==> config.mk <==
export PLATFORM = asap7
export DESIGN_NAME = sipo_deserializer
export DESIGN_NICKNAME = d
export VERILOG_FILES = /design/src/rtl/sipo_deserializer.sv
export SDC_FILE = /design/constraint.sdc
export NUM_CORES = 1
export LEC_CHECK = 0
export ABC_AREA = 1
export BUFFER_PORTS_ARGS = -buffer_cell BUFx2_ASAP7_75t_R
export CORE_MARGIN = 1
export CORE_UTILIZATION = 59
export CORNER = BC
export CTS_CLUSTER_DIAMETER = 8
export DETAILED_ROUTE_END_ITERATION = 10
export PLACE_DENSITY = 0.84
export REMOVE_ABC_BUFFERS = 1
export SYNTH_ARGS = -nofsm -noshare
export SYNTH_HDL_FRONTEND = slang
export SYNTH_SLANG_ARGS = --single-unit
==> constraint.sdc <==
# times in ps, capacitances in fF
create_clock -name Clock -period 350 [get_ports Clock]
set_clock_uncertainty 5 [all_clocks]
set_input_delay 52.5 -clock Clock [delete_from_list [all_inputs] [get_ports Clock]]
set_output_delay 52.5 -clock Clock [all_outputs]
set_load 1 [all_outputs]
==> src/rtl/sipo_deserializer.sv <==
// rtl/sipo_deserializer.sv - serial-in parallel-out deserializer with a one-entry output holding register
module sipo_deserializer #(
    parameter int WIDTH     = 8,
    parameter int MSB_FIRST = 1
) (
    input  logic                         Clock,
    input  logic                         Reset_n,
    input  logic                         SI,
    input  logic                         SI_valid,
    input  logic                         Clear,
    output logic [WIDTH-1:0]             PO,
    output logic                         PO_valid,
    input  logic                         PO_ready,
    output logic [$clog2(WIDTH+1)-1:0]   Bit_count,
    output logic                         Overrun
);

    localparam int             CW   = $clog2(WIDTH + 1);
    localparam logic [CW-1:0]  LAST = CW'(WIDTH - 1);

    typedef enum logic {
        HOLD_EMPTY = 1'b0,
        HOLD_FULL  = 1'b1
    } hold_state_t;

    hold_state_t       state_q, state_d;
    logic [WIDTH-1:0]  shift_q, shift_d;
    logic [WIDTH-1:0]  po_q, po_d;
    logic [CW-1:0]     cnt_q, cnt_d;
    logic              ovr_q, ovr_d;
    logic [WIDTH-1:0]  word;
    logic              complete;

    always_ff @(posedge Clock or negedge Reset_n) begin
        if (!Reset_n) begin
            state_q <= HOLD_EMPTY;
            shift_q <= '0;
            po_q    <= '0;
            cnt_q   <= '0;
            ovr_q   <= 1'b0;
        end else begin
            state_q <= state_d;
            shift_q <= shift_d;
            po_q    <= po_d;
            cnt_q   <= cnt_d;
            ovr_q   <= ovr_d;
        end
    end

    always_comb begin
        state_d  = state_q;
        shift_d  = shift_q;
        po_d     = po_q;
        cnt_d    = cnt_q;
        ovr_d    = ovr_q;
        word     = (MSB_FIRST != 0) ? {shift_q[WIDTH-2:0], SI} : {SI, shift_q[WIDTH-1:1]};
        // A cleared cycle never completes a word, so Clear always beats a coincident overrun.
        complete = SI_valid && !Clear && (cnt_q == LAST);

        if (Clear) begin
            shift_d = '0;
            cnt_d   = '0;
            ovr_d   = 1'b0;
        end else if (SI_valid) begin
            shift_d = word;
            cnt_d   = complete ? '0 : cnt_q + 1'b1;
        end

        case (state_q)
            HOLD_EMPTY: begin
                if (complete) begin
                    po_d    = word;
                    state_d = HOLD_FULL;
                end
            end
            HOLD_FULL: begin
                if (complete) begin
                    if (PO_ready) begin
                        po_d = word;
                    end else begin
                        ovr_d = 1'b1;
                    end
                end else if (PO_ready) begin
                    state_d = HOLD_EMPTY;
                end
            end
            default: state_d = HOLD_EMPTY;
        endcase
    end

    assign PO        = po_q;
    assign PO_valid  = (state_q == HOLD_FULL);
    assign Bit_count = cnt_q;
    assign Overrun   = ovr_q;

endmodule

Word level (Yosys, flattened, before mapping)

Index checks and enable logic that the tools add are counted.

Bits in registers: 21

Reductions and logical operators: 5
Bitwise logic cells: 1
Add/sub/neg operators: 1
Multiplexer cells: 17
Eq/ne operators: 4

Operator list:

| kind                | number |
|---|---|
| $mux 8              | 3 |
| $pmux 8 s2          | 1 |
| $mux 7              | 2 |
| $mux 4              | 3 |
| $mux 1              | 7 |
| $add 4x1->4 const B | 1 |
| $eq 4x3->1 const B  | 1 |
| $ne 2x2->1 const B  | 2 |
| $reduce_and 3->1    | 1 |
| $logic_and 1x1->1   | 2 |
| $ne 2x1->1 const B  | 1 |
| $pmux 1 s2          | 1 |
| $reduce_bool 2->1   | 1 |
| $logic_not 1->1     | 1 |
| $not 1->1           | 1 |

Logic depth before layout (Yosys ltp)

Depth in word-level cells: 6
Depth in mapped cells: 5
Depth with buffers taken out: 5

Worst setup path before layout

OpenSTA, ideal clock, no wires.

Kind: register -> register
Start: register cnt_q[0] (netlist: Bit_count[0])
End: register po_q[0] (netlist: PO[0])
Data arrival time: 127.5 ps
Library setup time: 15.0 ps
Cell stages (with the launch flop): 5
Path slack: 202.5 ps
Required time: 330.0 ps
Path through: DFFASRHQNx1 -> NOR2x2 -> NAND3x2 -> OAI21x1 -> NAND2x1

Longest elaborated chain between the ends: 4

RTL lines:

| item                                                      | line | text |
|---|---|---|
| start: declaration                                        | 29   | `logic [CW-1:0] cnt_q, cnt_d;` |
| start signal: assignment                                  | 45   | `cnt_q <= cnt_d;` |
| $eq 4x3->1 *                                              | 58   | `complete = SI_valid && !Clear && (cnt_q == LAST);` |
| $logic_and 1x1->1 *                                       | 58   |  |
| $ne 2x2->1 (no line) / $ne 2x1->1 (equally long branches) | n/a  |  |
| $reduce_and 3->1 (no line) *                              | n/a  |  |
| end signal: assignment                                    | 44   | `po_q <= po_d;` |
| end: declaration                                          | 28   | `logic [WIDTH-1:0] po_q, po_d;` |

Mark *: on every way between the ends. The rest lies on a longest branch, timed or not.
A chain may end at the register's enable or synchronous reset.

Worst setup path in the final report

Start: register cnt_q[0] (netlist: Bit_count[0])
End: output port Bit_count[0]

RTL lines:

| item             | line | text |
|---|---|---|
| end: declaration | 14   | `output logic [$clog2(WIDTH+1)-1:0] Bit_count,` |

No word-level cell between the ends.

==> results.yml <==
worst_setup_path:
  critPathMaxFanout: 5
  r2r_slack_ps: 188
  critPathLaunchType: "flop"
  reg2regPathDepth: 4
  rr_startpoint: "Bit_count[0]$_DFFE_PN0P_"
  r2r-end: "PO[6]$_DFFE_PN0P_"
  end_kind: "primary output"
  worstSetupPathType: "flop to primary output"
  worst_ep_arrival_time_ps: 128
  required_ps: 293
global_route:
  grtUsageTotal: 0.0665
  grt_max_degree: 22
  grt_pass1_wl_um: 422
  globalRouteOverflowTotal: 0
  grt_pass1_vias: 1022
layout:
  fin_nets: 147
  fillers: 125
  final_area_um2: 19.2
  antenna_cells: 0
  final_util: 0.778
  drive_gt1_frac: 0.257
  mostFrequentLayoutCells: "BUFx2, DFFASRHQNx1, TIEHIx1"
  mostFrequentLayoutCell: "BUFx2"
  syn_to_final_growth_pct: 24.4
clock_network:
  cts_buffer_depth: 2
  numCtsBuffers: 3
  ctsHoldBuffers: 0
  root_buffer: "BUFx2"
  cts_tree: "built"
  clkLatencyLatePin_ps: 35
  cts.htree.levels: 1
  clkTransAtPathRegs_ps: 27
  cts.sinks: 21
  cts.repair.resized: 0
  cts_setup_buffers: 0
synth:
  yosysSeqAreaShare: 0.516
  synthCells: 97
  ys_async_sr_fraction: 1.00
  synth.ff_latch_count: 21
  yosys_warnings: 1
  synth.avg_cell_area_um2: 0.159
  yosysUniqueCellTypes: 19
  syn_area_um2: 15.4
  ys.flop_type: "DFFASRHQNx1"
routing:
  drt-total-wl_um: 247
  routedWlPerCell_um: 1.40
  ant_nets: 0
  drtPass1Iterations: 3
  highest_layer: "M5"
  vias_per_cell: 5.48
  dr_total_vias: 964
  wl_m4_um: 22
  wl_m2_um: 76
  drt-initial-drc-count: 20
  drc_errors: 0
  wl_m3_um: 135
placed_design:
  placed_cell_area_um2: 18.7
  place_hpwl_um: 191
  pre_cts_slack_ps: 180
  gp_congestion: 0.513
  io_buffer_count: 19
sta:
  hold_slack_ps: 16.7
  min_period_ps: 186
  tns_ps: 0
  maxSlewViolCount: 0
  final-setup-viol-count: 0
  finalHoldViolCount: 0
  timing.final.crit_share: 0.530
  max_freq_ghz: 5.39
  max_slew_margin: 0.794
  rsz0062_at_grt: "false"
  max_slew.worst_pin.slew_ps: 65.9
  setup_slack_ps: 164
floorplan:
  initial_core_util: 0.626
  die_area_um2: 50.6
  coreArea_um2: 24.7
  fp.dieW_um: 7.12
  ios: 20
  rows: 18
  die_y_um: 7.12
status:
  status: "complete, no violations"
pwr:
  p_per_area_mw_per_mm2: 6570
  cellLeakagePower_nw: 8.20
  vdd_drop_max_uv: 3230
run:
  maxCapViolCount: 0
hold_path:
  hold_class: "input pin to asynchronous set/reset pin"
==> how the worst max path moves through the flow <==
| stage | startpoint | endpoint | slack, ps | cells past startpoint |
|---|---|---|---|---|
| 3_5_place_dp | SI_valid | PO[6]$_DFFE_PN0P_ | 180 | 6 |
| 2_1_floorplan | Bit_count[0]$_DFFE_PN0P_ | PO[0]$_DFFE_PN0P_ | 202 | 4 |
| 6_report | Bit_count[0]$_DFFE_PN0P_ | Bit_count[0] | 164 | 2 |
| 5_1_grt | Bit_count[0]$_DFFE_PN0P_ | Bit_count[0] | 160 | 2 |
| 3_3_place_gp | SI_valid | PO[6]$_DFFE_PN0P_ | 182 | 6 |
| 4_1_cts | Bit_count[0]$_DFFE_PN0P_ | Bit_count[0] | 164 | 2 |
==> critical path, cell delays in order (launching register included) <==
cell and delay (ps):
DFFASRHQNx1 61, INVx1 15, BUFx2 16
==> per-layer routing <==
layer,vias to the layer above,GRT usage
M5,0,0.0307
M4,15,0.0250
M1,371,-
M7,-,0
M6,0,0
M2,529,0.121
M3,49,0.147
==> cells by family (layout without fill, tap and decap cells) <==
group	Yosys count	in the layout	synth area share
compound gates	19	19	0.148
buf+inv	25	48	0.0784
simple gates	31	31	0.255
other cells	1	21	0.00283
flops	21	21	0.516
==> per-stage QoR <==
stage,cells,power (mW)
after detailed placement,172,0.0680
after global routing,176,0.130
final,176,0.126
after global placement,172,0.0677
after CTS,176,0.126
after floorplan,117,0.0625
==> sequential cells by signal, summed over array words and instances (netlist names) <==
| register | count |
|---|---|
| Bit_count | 4 |
| shift_q | 7 |
| Overrun | 1 |
| PO_valid | 1 |
| PO | 8 |
==> synthesized netlist by cell type, drive strengths merged (2+ instances only) <==
| library cell | count | share of area |
|---|---|---|
| INV | 25 | 0.078 |
| DFFASRHQN | 21 | 0.52 |
| NAND2 | 11 | 0.066 |
| NAND3 | 10 | 0.11 |
| OAI21 | 8 | 0.060 |
| AO22 | 7 | 0.059 |
| NOR2 | 6 | 0.053 |
| AND3 | 2 | 0.011 |
| AO21 | 2 | 0.011 |
==> area by class of cell <==
type                    instances  area [um2]  area share
repair buffers                 19        1.39      0.0721
multi-input cells              50        6.23       0.324
clock buffers                   4       0.452      0.0235
flip-flops and latches         21        7.96       0.415
tie cells                      21       0.919      0.0478
inverters                      25        1.21      0.0630
well taps                      36        1.05      0.0547
==> report_power, final <==
group | internal (mW) | switching [mW] | leakage, nW
clock | 0.0310 | 0.0287 | 0.359
combinational | 0.00368 | 0.00939 | 5.73
sequential | 0.0517 | 0.00157 | 2.11
total | 0.0865 | 0.0396 | 8.20
No activity file was read; power rests on OpenSTA's default activity.
